## config.mk

```make
export PLATFORM = ihp-sg13g2
export DESIGN_NAME = tdm_demux16
export DESIGN_NICKNAME = d
export VERILOG_FILES = /design/src/rtl/tdm_pkg.sv /design/src/rtl/tdm_demux16_demux4to16.sv /design/src/rtl/tdm_demux16.sv
export SDC_FILE = /design/constraint.sdc
export NUM_CORES = 1
export LEC_CHECK = 0
export BUFFER_PORTS_ARGS = -buffer_cell sg13g2_buf_2
export CAP_MARGIN = 40
export CELL_PAD_IN_SITES_DETAIL_PLACEMENT = 1
export CELL_PAD_IN_SITES_GLOBAL_PLACEMENT = 2
export CORE_ASPECT_RATIO = 1.5
export CORE_MARGIN = 20
export CORE_UTILIZATION = 42
export CTS_CLUSTER_SIZE = 5
export DETAILED_ROUTE_END_ITERATION = 8
export MAX_ROUTING_LAYER = Metal4
export PLACE_DENSITY_LB_ADDON = 0.1
export REMOVE_ABC_BUFFERS = 1
export SETUP_SLACK_MARGIN = 0.3
export SKIP_CTS_REPAIR_TIMING = 1
export SLEW_MARGIN = 15
export SYNTH_ARGS = -nofsm -noshare
export SYNTH_HDL_FRONTEND = slang
export SYNTH_HIERARCHICAL = 1
export SYNTH_SLANG_ARGS = --single-unit
```

## constraint.sdc

```tcl
create_clock -name clk -period 3.9 [get_ports clk]
set_clock_uncertainty 0.1 [all_clocks]
set_input_delay 0.78 -clock clk [delete_from_list [all_inputs] [get_ports clk]]
set_output_delay 0.78 -clock clk [all_outputs]
set_load 0.005 [all_outputs]
```

## src/rtl/tdm_pkg.sv

```systemverilog
// tdm_pkg: shared slot numbering and demux state encoding for the TDM link
package tdm_pkg;
  localparam int NCH = 16;
  localparam int SELW = 4;
  typedef enum logic {HUNT = 1'b0, RECV = 1'b1} state_t;
endpackage

```

## src/rtl/tdm_demux16_demux4to16.sv

```systemverilog
// demux4to16: one-hot slot write-enable decoder, inverse of mux16to1
module demux4to16
  import tdm_pkg::*;
(
  input  logic [SELW-1:0] sel,
  input  logic            en,
  output logic [NCH-1:0]  wen
);
  always_comb wen = en ? ({{(NCH-1){1'b0}}, 1'b1} << sel) : '0;
endmodule

```

## src/rtl/tdm_demux16.sv

```systemverilog
// tdm_demux16: 16-slot TDM demultiplexer restoring parallel words from a serial stream
module tdm_demux16
  import tdm_pkg::*;
(
  input  logic            clk,
  input  logic            rst,
  input  logic            in_bit,
  input  logic            in_valid,
  input  logic            frame_start,
  output logic [SELW-1:0] sel,
  output logic [NCH-1:0]  out,
  output logic            out_valid,
  output logic            sync_err
);
  state_t state_q, state_d;
  logic [SELW-1:0] sel_q, sel_d, wr_sel;
  logic [NCH-1:0] shadow_q, shadow_d, out_q, out_d, wen;
  logic out_valid_q, out_valid_d, sync_err_q, sync_err_d, wr_en;
  // frame_start always lands in slot 0, whether a clean start or an early restart
  assign wr_sel = frame_start ? '0 : sel_q;
  assign wr_en = in_valid & (frame_start | (state_q == RECV && sel_q != '0));
  demux4to16 u_dec (.sel(wr_sel), .en(wr_en), .wen(wen));
  always_comb begin
    state_d = state_q;
    sel_d = sel_q;
    out_d = out_q;
    out_valid_d = 1'b0;
    sync_err_d = 1'b0;
    shadow_d = (shadow_q & ~wen) | (wen & {NCH{in_bit}});
    if (in_valid) begin
      if (frame_start) begin
        sync_err_d = (state_q == RECV) && (sel_q != '0);
        sel_d = SELW'(1);
        state_d = RECV;
      end else if (state_q == RECV) begin
        if (sel_q == '0) begin
          sync_err_d = 1'b1;
          state_d = HUNT;
        end else begin
          sel_d = sel_q + 1'b1;
          if (sel_q == SELW'(NCH-1)) begin
            out_d = {in_bit, shadow_q[NCH-2:0]};
            out_valid_d = 1'b1;
          end
        end
      end
    end
  end
  always_ff @(posedge clk) begin
    if (rst) begin
      state_q <= HUNT;
      sel_q <= '0;
      shadow_q <= '0;
      out_q <= '0;
      out_valid_q <= 1'b0;
      sync_err_q <= 1'b0;
    end else begin
      state_q <= state_d;
      sel_q <= sel_d;
      shadow_q <= shadow_d;
      out_q <= out_d;
      out_valid_q <= out_valid_d;
      sync_err_q <= sync_err_d;
    end
  end
  assign sel = sel_q;
  assign out = out_q;
  assign out_valid = out_valid_q;
  assign sync_err = sync_err_q;
endmodule
```

## Word level (Yosys, flattened, before mapping)

Index checks and enable logic that the tools add are counted.

| storage, ports and cells | value |
|---|---|
| register bits | 39 |
| bits in latches | 0 |
| RAM bits | 0 |
| memory bits (read-only) | 0 |
| output and inout bits | 22 |
| memories kept | 0 |

| operators by class | value |
|---|---|
| add/subtract/negate cells | 1 |
| multiply operators | 0 |
| divide/modulo/power cells | 0 |
| magnitude comparators | 0 |
| eq/ne operators | 2 |
| shifts and indexed selects | 1 |
| muxes and demuxes | 12 |
| bitwise gates (word level) | 10 |
| reductions and logical operators | 8 |

Operator list:

| operator | number |
|---|---|
| 16-bit AND | 2 |
| 16-bit 2-to-1 mux | 1 |
| 4-bit 2-to-1 mux | 4 |
| 16-bit inverter | 1 |
| 16-bit bitwise OR | 1 |
| 1-bit by 4-bit << shifter with 16-bit output, first input constant | 1 |
| 1-bit 2-to-1 mux | 7 |
| 5-bit AND reduction | 1 |
| 5-bit OR reduction | 1 |
| 4-bit by 1-bit adder with 4-bit output, second input constant | 1 |
| 4-bit == test, second input constant | 1 |
| 4-bit logical NOT | 1 |
| 1-bit inverter | 4 |
| 4-bit nonzero test | 1 |
| 3-bit AND reduction | 1 |
| 2-bit != test, second input constant | 1 |
| 2-bit nonzero test | 1 |
| 2-bit OR reduction | 1 |
| 1-bit AND | 1 |
| 1-bit logical AND | 1 |
| 1-bit bitwise OR | 1 |

## Depth between registers and ports, before layout

Gate-level depths: netlist of run 1.

| logic depth | value |
|---|---|
| depth after elaboration | 8 |
| depth in mapped cells | 8 |

## By module

The synthesis of run 1 kept the hierarchy.

By module, submodules not included:

| module | instances | cells an instance | area each (um^2) | sequential area each (um^2) |
|---|---|---|---|---|
| tdm_demux16 | 1 | 177 | 3305.8 | 1861.6 |
| demux4to16 | 1 | 23 | 221.4 | 0.0 |

## Worst setup path after synthesis of run 1

No wires, ideal clock.

| path | value |
|---|---|
| kind | in2reg |
| start point | in frame_start |
| end point | reg shadow_q[2] |
| arrival time | 1595 ps |
| data required time | 3674 ps |
| path slack | 2079 ps |
| cell stages on the path | 6 |
| path buffers | 1 |
| cells stage by stage | buf_1 > nor2b_1 > nand2b_1 > nor3_1 > nand2b_1 > a21oi_1 |

| on the way | value |
|---|---|
| cells in the longest elaborated chain, start to end | 6 |

RTL lines:

| what | RTL line | text |
|---|---|---|
| from (decl) | tdm_demux16.sv:9 | `input logic frame_start,` |
| 4-bit 2-to-1 mux (*) | tdm_demux16.sv:20 | `assign wr_sel = frame_start ? '0 : sel_q;` |
| net wr_sel[1] | tdm_demux16.sv:16 | `logic [SELW-1:0] sel_q, sel_d, wr_sel;` |
| 1-bit by 4-bit << shifter with 16-bit output (*) | tdm_demux16_demux4to16.sv:9 | `always_comb wen = en ? ({{(NCH-1){1'b0}}, 1'b1} << sel) : '0;` |
| 16-bit 2-to-1 mux (*) | tdm_demux16_demux4to16.sv:9 |  |
| net wen[2] | tdm_demux16.sv:17 | `logic [NCH-1:0] shadow_q, shadow_d, out_q, out_d, wen;` |
| 16-bit inverter | tdm_demux16.sv:29 | `shadow_d = (shadow_q & ~wen) \| (wen & {NCH{in_bit}});` |
| 16-bit AND | tdm_demux16.sv:29 |  |
| 16-bit bitwise OR (*) | tdm_demux16.sv:29 |  |
| to (signal assigned) | tdm_demux16.sv:60 | `shadow_q <= shadow_d;` |
| to (decl) | tdm_demux16.sv:17 |  |

The timed path passes the listed nets; every way through them passes the cells marked *.
A chain may end at the register's enable or synchronous reset.

## Worst setup path in the final report of run 1

| path | value |
|---|---|
| start point | in frame_start |
| end point | reg out_q[4] (netlist: out[4]) |

| on the way | value |
|---|---|
| cells in the longest elaborated chain, start to end | 2 |

RTL lines:

| what | RTL line | text |
|---|---|---|
| 1-bit inverter (no line) | - |  |
| 5-bit AND reduction (no line) | - |  |
| to (signal assigned) | tdm_demux16.sv:61 | `out_q <= out_d;` |
| to (decl) | tdm_demux16.sv:17 |  |

Every way passes these cells.

==> results of run 1 <==
## layer usage
| metal | GRT usage | share of wire | vias to the layer above |
|---|---|---|---|
| Metal3 | 0.0700 | 0.38 | 7 |
| Metal4 | 0 | 0.0058 | 0 |
| Metal2 | 0.140 | 0.61 | 624 |
| Metal5 | - | 0 | - |
| Metal1 | - | - | 819 |
## state kept, by name (all words and copies together) (netlist names)
| signal | cells |
|---|---|
| out | 16 |
| shadow_q | 15 |
| sel | 4 |
| out_valid | 1 |
| state_q | 1 |
| sync_err | 1 |
## stage by stage
step | utilization | power [mW] | cell area [um2] | hold WS, ns
4_1_cts | 0.528 | 0.734 | 4160 | 0.209
3_5_place_dp | 0.510 | 0.562 | 4020 | 0.198
6_report | 0.528 | 0.728 | 4160 | 0.205
5_1_grt | 0.528 | 0.754 | 4160 | 0.225
2_1_floorplan | - | 0.548 | 3690 | 0.174
3_3_place_gp | 0.510 | 0.562 | 4020 | 0.191
## worst max-delay path by stage
| stage | startpoint | endpoint | slack [ns] |
|---|---|---|---|
| after floorplan | in_valid | out[0] | 2.13 |
| after global placement | frame_start | out[4] | 1.86 |
| after detailed placement | in_valid | out[4] | 1.83 |
| after CTS | in_valid | out[4] | 2.06 |
| after global routing | frame_start | shadow_q[9] | 1.97 |
| final | frame_start | out[4] | 2.08 |
## report_power, final
group / internal, mW / switching [mW]
Sequential: 0.529 / 0.00174
Clock: 0.0859 / 0.0858
Combinational: 0.00756 / 0.0177
Total: 0.622 / 0.105
## layout make-up
cell class | instances | area, um2
Multi-Input combinational cell | 148 | 1530
Tie cell | 38 | 276
Inverter | 3 | 16.3
Timing Repair Buffer | 39 | 330
Clock buffer | 9 | 131
Sequential cell | 38 | 1860
Fill cell | 559 | 3720
Clock inverter | 2 | 10.9
## critical path, delay by kind of cell
family | cells | cell delay (ns)
AND/OR/NAND/NOR | 2 | 0.31
multiplexers | 1 | 0.24
buffers and inverters | 3 | 0.49
==> key figures, run 1 <==
Status
  • Status: completed

CTS
  • Clk buf depth: 2
  • Clk slew on worst S/H paths: roughly 0.04 ns
  • CTS root buffer: buf_4
  • CTS tree: built
  • Sink Count: 38
  • H-tree levels: 3
  • Worst skew pair latency: 0.23 ns
  • CTS Buf Count: 9

Timing
  • Tmin final: about 1.8 ns
  • Setup slack after layout: between 2 and 2.5 ns
  • Fin Setup TNS: 0 ns
  • Maximum clock rate: approximately 550 MHz
  • RSZ-0062 raised after global routing: false
  • Tcrit/Tclk final: 0.465
  • Slew headroom: 0.857
  • Final hold vios: 0
  • Final setup fails: 0
  • Fin. max-slew vios: 0
  • Worst-margin pin slew: between 0.3 and 0.4 ns
  • Max-fanout violation count: 0

Finish
  • Most frequent cells in the layout: dfrbpq_1, tiehi, nor2b_1
  • Finished Layout Cells: between 200 and 300
  • Antenna cells: 0
  • Final nets: about 280
  • Synth-to-Final Area Change: 18.1%
  • Layout cell share with drive strength beyond 1: 0.166

Routing
  • Vias post-DR: 1,450
  • Metal4 wire len: between 30 and 40 um
  • Wirelength per Cell: around 21 um
  • DR iter-0 viols: 42
  • WL final: 5.88 mm
  • Number of remaining DRC errors: 0
  • DR WL Metal3: about 2.3 mm
  • Via density: between 5 and 6
  • Drt pass-1 iters: 4
  • Wl on Metal2: 3.59 mm
  • Antenna Nets Post-Route: 0

Global routing
  • First-pass GRT wire length: 9.66 mm
  • Initial antenna violation count: 0
  • Vias in the first global route: roughly 1,500
  • GR Overflow Total: 0
  • Global Route Usage Sum: 0.0699
  • Pin count of the biggest net entering global routing: 9

Pwr
  • Power per cell area: around 180 nW/um2
  • Worst vdd ir: 1050 uV
  • P_leak: roughly 220 nW

Floorplan
  • Rows: 28
  • Area of the core: slightly below 8000 um2
  • # IOs: 27
  • Initial Util: 0.447
  • Die height: roughly 150 um
  • Die W: between 100 and 150 um
  • Die area: approximately 17,000 um2
  • Tapcells inserted: 0

Yosys
  • Post-synthesis area per instance: approximately 18 um2
  • Cells after Synth: 199
  • Synth Warn #: 4
  • Cell Area, Synth: 3520 um2

Critical path
  • Startpoint types: input port
  • CP Capture Type: flop
  • Crit path arrival time: approximately 1.8 ns
  • Crit path cell chain: buf_2, buf_1, nand3b_1, nor2_2, buf_1, mux2_2
  • Crit path kind: in2reg
  • Worst-case reg-to-reg path depth: 4
  • CP peak stage delay: 0.27 ns
  • R2R Setup Slk: 2.46 ns
  • Crit-path slowest cell: buf_1
  • R2r endpoint: out[4]
  • FF-to-FF Start: sel[0]
  • Crit-path most repeated cell: buf_1
  • Worst-path fanout max: 8
  • Required time of the critical path: 3.91 ns

Worst hold path
  • Hold path cells: 2
  • Hold endpoint: shadow_q[11]
  • Hold_sp: shadow_q[11]
  • Hold Path Class: reg2reg

Placed design
  • DP Worst Slack: roughly 1.8 ns
  • DP HPWL: around 4.6 mm
  • # port buffers: 26
  • DP Cell Count: approximately 270
  • Global placer's final weighted congestion: about 0.60

Flow run
  • Max-Cap Viols: 0
(Power assumes the default switching activity.)
==> inputs of run 2 (changes only) <==
CORE_UTILIZATION = 39   (was 42)
clock period = 1.68 ns   (was 3.9 ns; I/O delays follow)
==> run 2 against run 1 <==
Clock-buffer cell count is the same. Non-clock buffer count is 10 higher. Register-to-register slack got worse by 2.1 ns. Hold slack worse by 0.0063 ns. First-iteration DRC count down 2.4%. Utilization decreased by 3.7 points.
==> key figures, run 2 (synthesis gave the netlist of run 1 again) <==
Pwr
  • Worst vdd ir: about 2800 uV
  • Flop pwr share: 0.725
  • Combinational Power Share: 0.038
  • Clock share of power: 0.236
  • Switching Fraction: 0.147
  • Power per cell area: around 400 nW/um2
  • Tot Pwr: approximately 1.7 mW
  • P_leak: 268 nW
  • Pint: between 1 and 1.5 mW
  • Total net switching power: around 0.25 mW

Critical path
  • CP Capture Type: flop
  • FF-to-FF Start: sel[2]
  • Crit path kind: reg2reg
  • Worst-path fanout max: 7
  • Crit path arrival time: 1.32 ns
  • Worst-case reg-to-reg path depth: 6
  • R2r endpoint: shadow_q[12]
  • R2R Setup Slk: around 0.36 ns
  • Required time of the critical path: around 1.7 ns
  • Startpoint types: flop

Timing
  • Fin Setup TNS: 0 ns
  • RSZ-0062 raised after global routing: true
  • Tmin final: 1.32 ns
  • Final setup fails: 0
  • Worst-margin pin slew: ~0.32 ns
  • Fin. max-slew vios: 0
  • Tcrit/Tclk final: 0.788
  • Max-fanout violation count: 0
  • Maximum clock rate: approximately 750 MHz
  • Slew headroom: 0.874
  • Final hold vios: 0
  • Setup slack after layout: approximately 0.36 ns

Placed design
  • Global placer's final weighted congestion: around 0.60
  • DP HPWL: around 4.8 mm
  • DP Cell Count: about 270
  • DP Worst Slack: 0.184 ns
  • Placed cell areas: roughly 4000 um2
  • # port buffers: 26

Finish
  • Final nets: slightly below 300
  • Most common cell after layout, fill and taps aside: tiehi
  • Most frequent cells in the layout: tiehi, nor2b_1, dfrbpq_1
  • Synth-to-Final Area Change: 22.3%
  • Max reg flops: 16
  • Finished Cell Area: about 4300 um2
  • Finished Layout Cells: 287
  • Antenna cells: 0
  • Layout cell share with drive strength beyond 1: 0.206

Floorplan
  • Die area: 18,400 um2
  • Initial Util: 0.402
  • Die W: 118 um
  • # IOs: 27
  • Area of the core: 8760 um2
  • Die height: about 160 um
  • Rows: 30
  • Tapcells inserted: 0

Routing
  • Number of remaining DRC errors: 0
  • Wirelength per Cell: between 20 and 25 um
  • Vias post-DR: 1,507
  • WL final: a little over 6 mm
  • Antenna Nets Post-Route: 0
  • DR iter-0 viols: a little over 40
  • Via density: 5.25
  • Drt pass-1 iters: 4

Flow run
  • Max-Cap Viols: 0

Worst hold path
  • Hold endpoint: shadow_q[5]
  • Hold_sp: in_bit
  • Hold Path Class: in2reg
  • Hold path cells: 3

Global routing
  • Vias in the first global route: 1,628
  • Initial antenna violation count: 0
  • Global Route Usage Sum: 0.0706
  • First-pass GRT wire length: ~10 mm
  • GR Overflow Total: 0
  • Pin count of the biggest net entering global routing: 9

Status
  • Status: completed

CTS
  • Clk buf depth: 2
  • Worst skew pair latency: 0.23 ns
  • H-tree levels: 3
  • CTS Buf Count: 9
  • Clk slew on worst S/H paths: roughly 0.040 ns
  • CTS root buffer: buf_4
  • Sink Count: 38
  • CTS tree: built
run 2: cell types whose count changed in the layout (fill, tap and decap cells not counted), moves of 2 or more:
cell / before / now
dfrbpq_1: 38 / 34
buf_1: 13 / 20
nor3_2: 3 / 5
nor3_1: 5 / 3
dfrbpq_2: 0 / 4
nor4_2: 0 / 2
nor4_1: 2 / 0
run 2: stage by stage:
stage / util / hold WS, ns
2_1_floorplan: - / 0.174
3_3_place_gp: 0.466 / 0.188
3_5_place_dp: 0.466 / 0.195
4_1_cts: 0.482 / 0.188
5_1_grt: 0.491 / 0.182
6_report: 0.491 / 0.199
run 2: layout make-up:
type	instances	area, um2
fillers	627	4460
inverters	3	16.3
clock buffers	9	131
tie cells	38	276
multi-input cells	148	1570
flip-flops and latches	38	1870
clock inverters	2	10.9
repair buffers	49	428
run 2: routing by layer:
metal / up-vias / global-route usage / wire length, um
Metal2: 657 / 0.138 / 3660
Metal3: 12 / 0.0729 / 2480
Metal1: 838 / - / -
Metal4: 0 / 0 / 50
Metal5: - / - / 0
run 2: power groups by stage:
stage / sequential, mW / combinational (mW) / clock [mW]
2_1_floorplan: 1.25 / 0.0266 / 0
3_3_place_gp: 1.25 / 0.0622 / 0
3_5_place_dp: 1.25 / 0.0627 / 0
4_1_cts: 1.23 / 0.0629 / 0.423
5_1_grt: 1.23 / 0.0753 / 0.456
6_report: 1.23 / 0.0652 / 0.402
run 2: worst max path at each step:
| stage | cells past startpoint | slack (ns) | to | startpoint |
|---|---|---|---|---|
| 6_report | 6 | 0.36 | shadow_q[12] | sel[2] |
| 4_1_cts | 7 | 0.22 | shadow_q[0] | sel[0] |
| 5_1_grt | 6 | 0.26 | shadow_q[12] | sel[2] |
| 3_5_place_dp | 8 | 0.18 | shadow_q[0] | frame_start |
| 2_1_floorplan | 3 | 0.35 | out[0] | in_valid |
| 3_3_place_gp | 8 | 0.21 | shadow_q[0] | frame_start |
run 2: critical path, stage by stage (launching register included):
cell      delay [ns]
dfrbpq_2        0.23
nor2b_1         0.31
nand3_1         0.18
buf_1           0.12
nor3_2          0.10
nand2_1         0.08
a21oi_1         0.08
==> inputs of run 3 (changes only) <==
CORE_UTILIZATION = 35   (was 39)
clock period = 1.1 ns   (was 1.68 ns; I/O delays follow)
==> run 3 against run 2 <==
The run now ends with negative setup slack unresolved. Via count rose by 9.1%. Critical path depth grew 2. Setup slack worse by 0.45 ns. Final area up 14%. Die area increased by 8.0%. Total power is 56% higher.
==> key figures, run 3 (synthesis gave the netlist of run 1 again) <==
Pwr
  • Combinational Power Share: 0.052
  • Flop pwr share: 0.709
  • Clock share of power: 0.239
  • Total net switching power: 0.413 mW
  • Switching Fraction: 0.156
  • Power per cell area: 539 nW/um2
  • Tot Pwr: roughly 2.7 mW
  • P_leak: ~290 nW
  • Worst vdd ir: between 6000 and 7000 uV
  • Pint: between 2 and 2.5 mW

Finish
  • Reg area: 1880 um2
  • Max reg flops: 16
  • Finished Cell Area: about 4900 um2
  • Final nets: 338
  • Finished Layout Cells: 333
  • Fillers: roughly 660
  • Most common cell after layout, fill and taps aside: buf_1
  • Layout cell share with drive strength beyond 1: 0.312
  • Synth-to-Final Area Change: 39.6%
  • Most frequent cells in the layout: buf_1, tiehi, buf_2
  • Antenna cells: 0
  • Combined area of the multi-input logic cells: 1660 um2
  • Utilization after layout: 0.514

Critical path
  • Crit path cell chain: nor4_2, o21ai_1, and2_2, nand3_1, buf_2, nor3_2, nand2b_1, a21oi_2
  • Required time of the critical path: 1.11 ns
  • CP peak stage delay: 0.21 ns
  • Crit path kind: reg2reg
  • Startpoint types: flop
  • Family with the most delay on the worst path: simple AND/OR/NAND/NOR gates
  • Crit path arrival time: ~1.2 ns
  • Worst-path fanout max: 4
  • CP Capture Type: flop
  • Worst path bufs/invs: 1
  • Crit-path slowest cell: dfrbpq_2

Flow run
  • Max-Cap Viols: 0

Routing
  • DR iter-0 viols: 56
  • Wirelength per Cell: 20.3 um
  • Drt pass-1 iters: 4
  • Number of remaining DRC errors: 0
  • Via density: roughly 5
  • WL final: about 6.8 mm
  • Antenna Nets Post-Route: 0
  • Vias post-DR: around 1,600

Placed design
  • DP Cell Count: between 200 and 300
  • DP HPWL: roughly 5.0 mm
  • DP Worst Slack: -0.142 ns
  • Placed cell areas: between 4000 and 5000 um2
  • # port buffers: 26
  • Global placer's final weighted congestion: 0.601

Timing
  • Fin. max-slew vios: 0
  • RSZ-0062 raised after global routing: true
  • Slew headroom: 0.933
  • Maximum clock rate: roughly 840 MHz
  • Max-fanout violation count: 0
  • Final hold vios: 0
  • Final setup fails: 32
  • Tmin final: ~1.2 ns
  • Tcrit/Tclk final: 1.08
  • Setup slack after layout: -0.0906 ns
  • Worst-margin pin slew: ~0.17 ns

CTS
  • Clk buf depth: 2
  • Clk slew on worst S/H paths: approximately 0.04 ns
  • CTS tree: built
  • Worst skew pair latency: 0.23 ns
  • Sink Count: 38
  • CTS root buffer: buf_4
  • H-tree levels: 3
  • CTS Buf Count: 9

Global routing
  • GR Overflow Total: 0
  • Global Route Usage Sum: 0.0670
  • Vias in the first global route: roughly 1,700
  • Initial antenna violation count: 0
  • First-pass GRT wire length: 10.4 mm
  • Pin count of the biggest net entering global routing: 9

Status
  • Status: finished with violations
  • Failing checks: negative setup slack

Floorplan
  • Rows: 31
  • Area of the core: ~9600 um2
  • Die height: ~160 um
  • Initial Util: 0.368
  • Die W: 122 um
  • # IOs: 27
  • Die area: about 20,000 um2
  • Tapcells inserted: 0

Worst hold path
  • Hold Path Class: in2reg
run 3: cell count changes in the layout (fill, tap and decap cells not counted), sizes merged:
cell	previous run	this run
buf	58	104
run 3: path summary, 6_finish.rpt:
kind / startpoint / end / slack [ns] / cells after the start
worst max-delay path: sel[3] / shadow_q[12] / -0.09 / 8
worst min-delay path: in_bit / shadow_q[8] / 0.11 / 3
worst max register to register: sel[3] / shadow_q[12] / -0.09 / 8
worst min register to register: shadow_q[5] / shadow_q[5] / 0.20 / 2
run 3: worst reg2reg max path, stage by stage (launching register included):
cell      delay, ns
dfrbpq_2       0.21
nor4_2         0.06
o21ai_1        0.09
and2_2         0.14
nand3_1        0.10
buf_2          0.12
nor3_2         0.09
nand2b_1       0.10
a21oi_2        0.05
run 3: cell type report:
cell class / count / share of cell area
clock inverter: 2 / 0.00222
inverter: 3 / 0.00332
tie: 38 / 0.0561
clock buffer: 9 / 0.0266
multi-input combinational: 148 / 0.339
sequential: 38 / 0.382
timing repair buffer: 95 / 0.191
run 3: power by group through the flow:
stage / sequential, mW / combinational, mW / clock [mW]
final: 1.88 / 0.137 / 0.634
after global placement: 1.90 / 0.115 / 0
after CTS: 1.88 / 0.116 / 0.662
after global routing: 1.88 / 0.153 / 0.724
after detailed placement: 1.90 / 0.116 / 0
after floorplan: 1.90 / 0.0407 / 0
run 3: stage by stage:
| stage | setup TNS [ns] | hold WS (ns) |
|---|---|---|
| after detailed placement | -3.63 | 0.191 |
| after CTS | -3.71 | 0.108 |
| after global routing | -3.76 | 0.111 |
| final | -1.87 | 0.115 |
| after floorplan | -3.31 | 0.173 |
| after global placement | -3.37 | 0.190 |
run 3: layer usage:
layer | GRT usage | routed length (um) | up-vias | share of wire
Metal5 | - | 0 | - | 0
Metal4 | 0 | 37 | 0 | 0.0055
Metal3 | 0.0680 | 2580 | 14 | 0.38
Metal2 | 0.133 | 4140 | 699 | 0.61
Metal1 | - | - | 931 | -
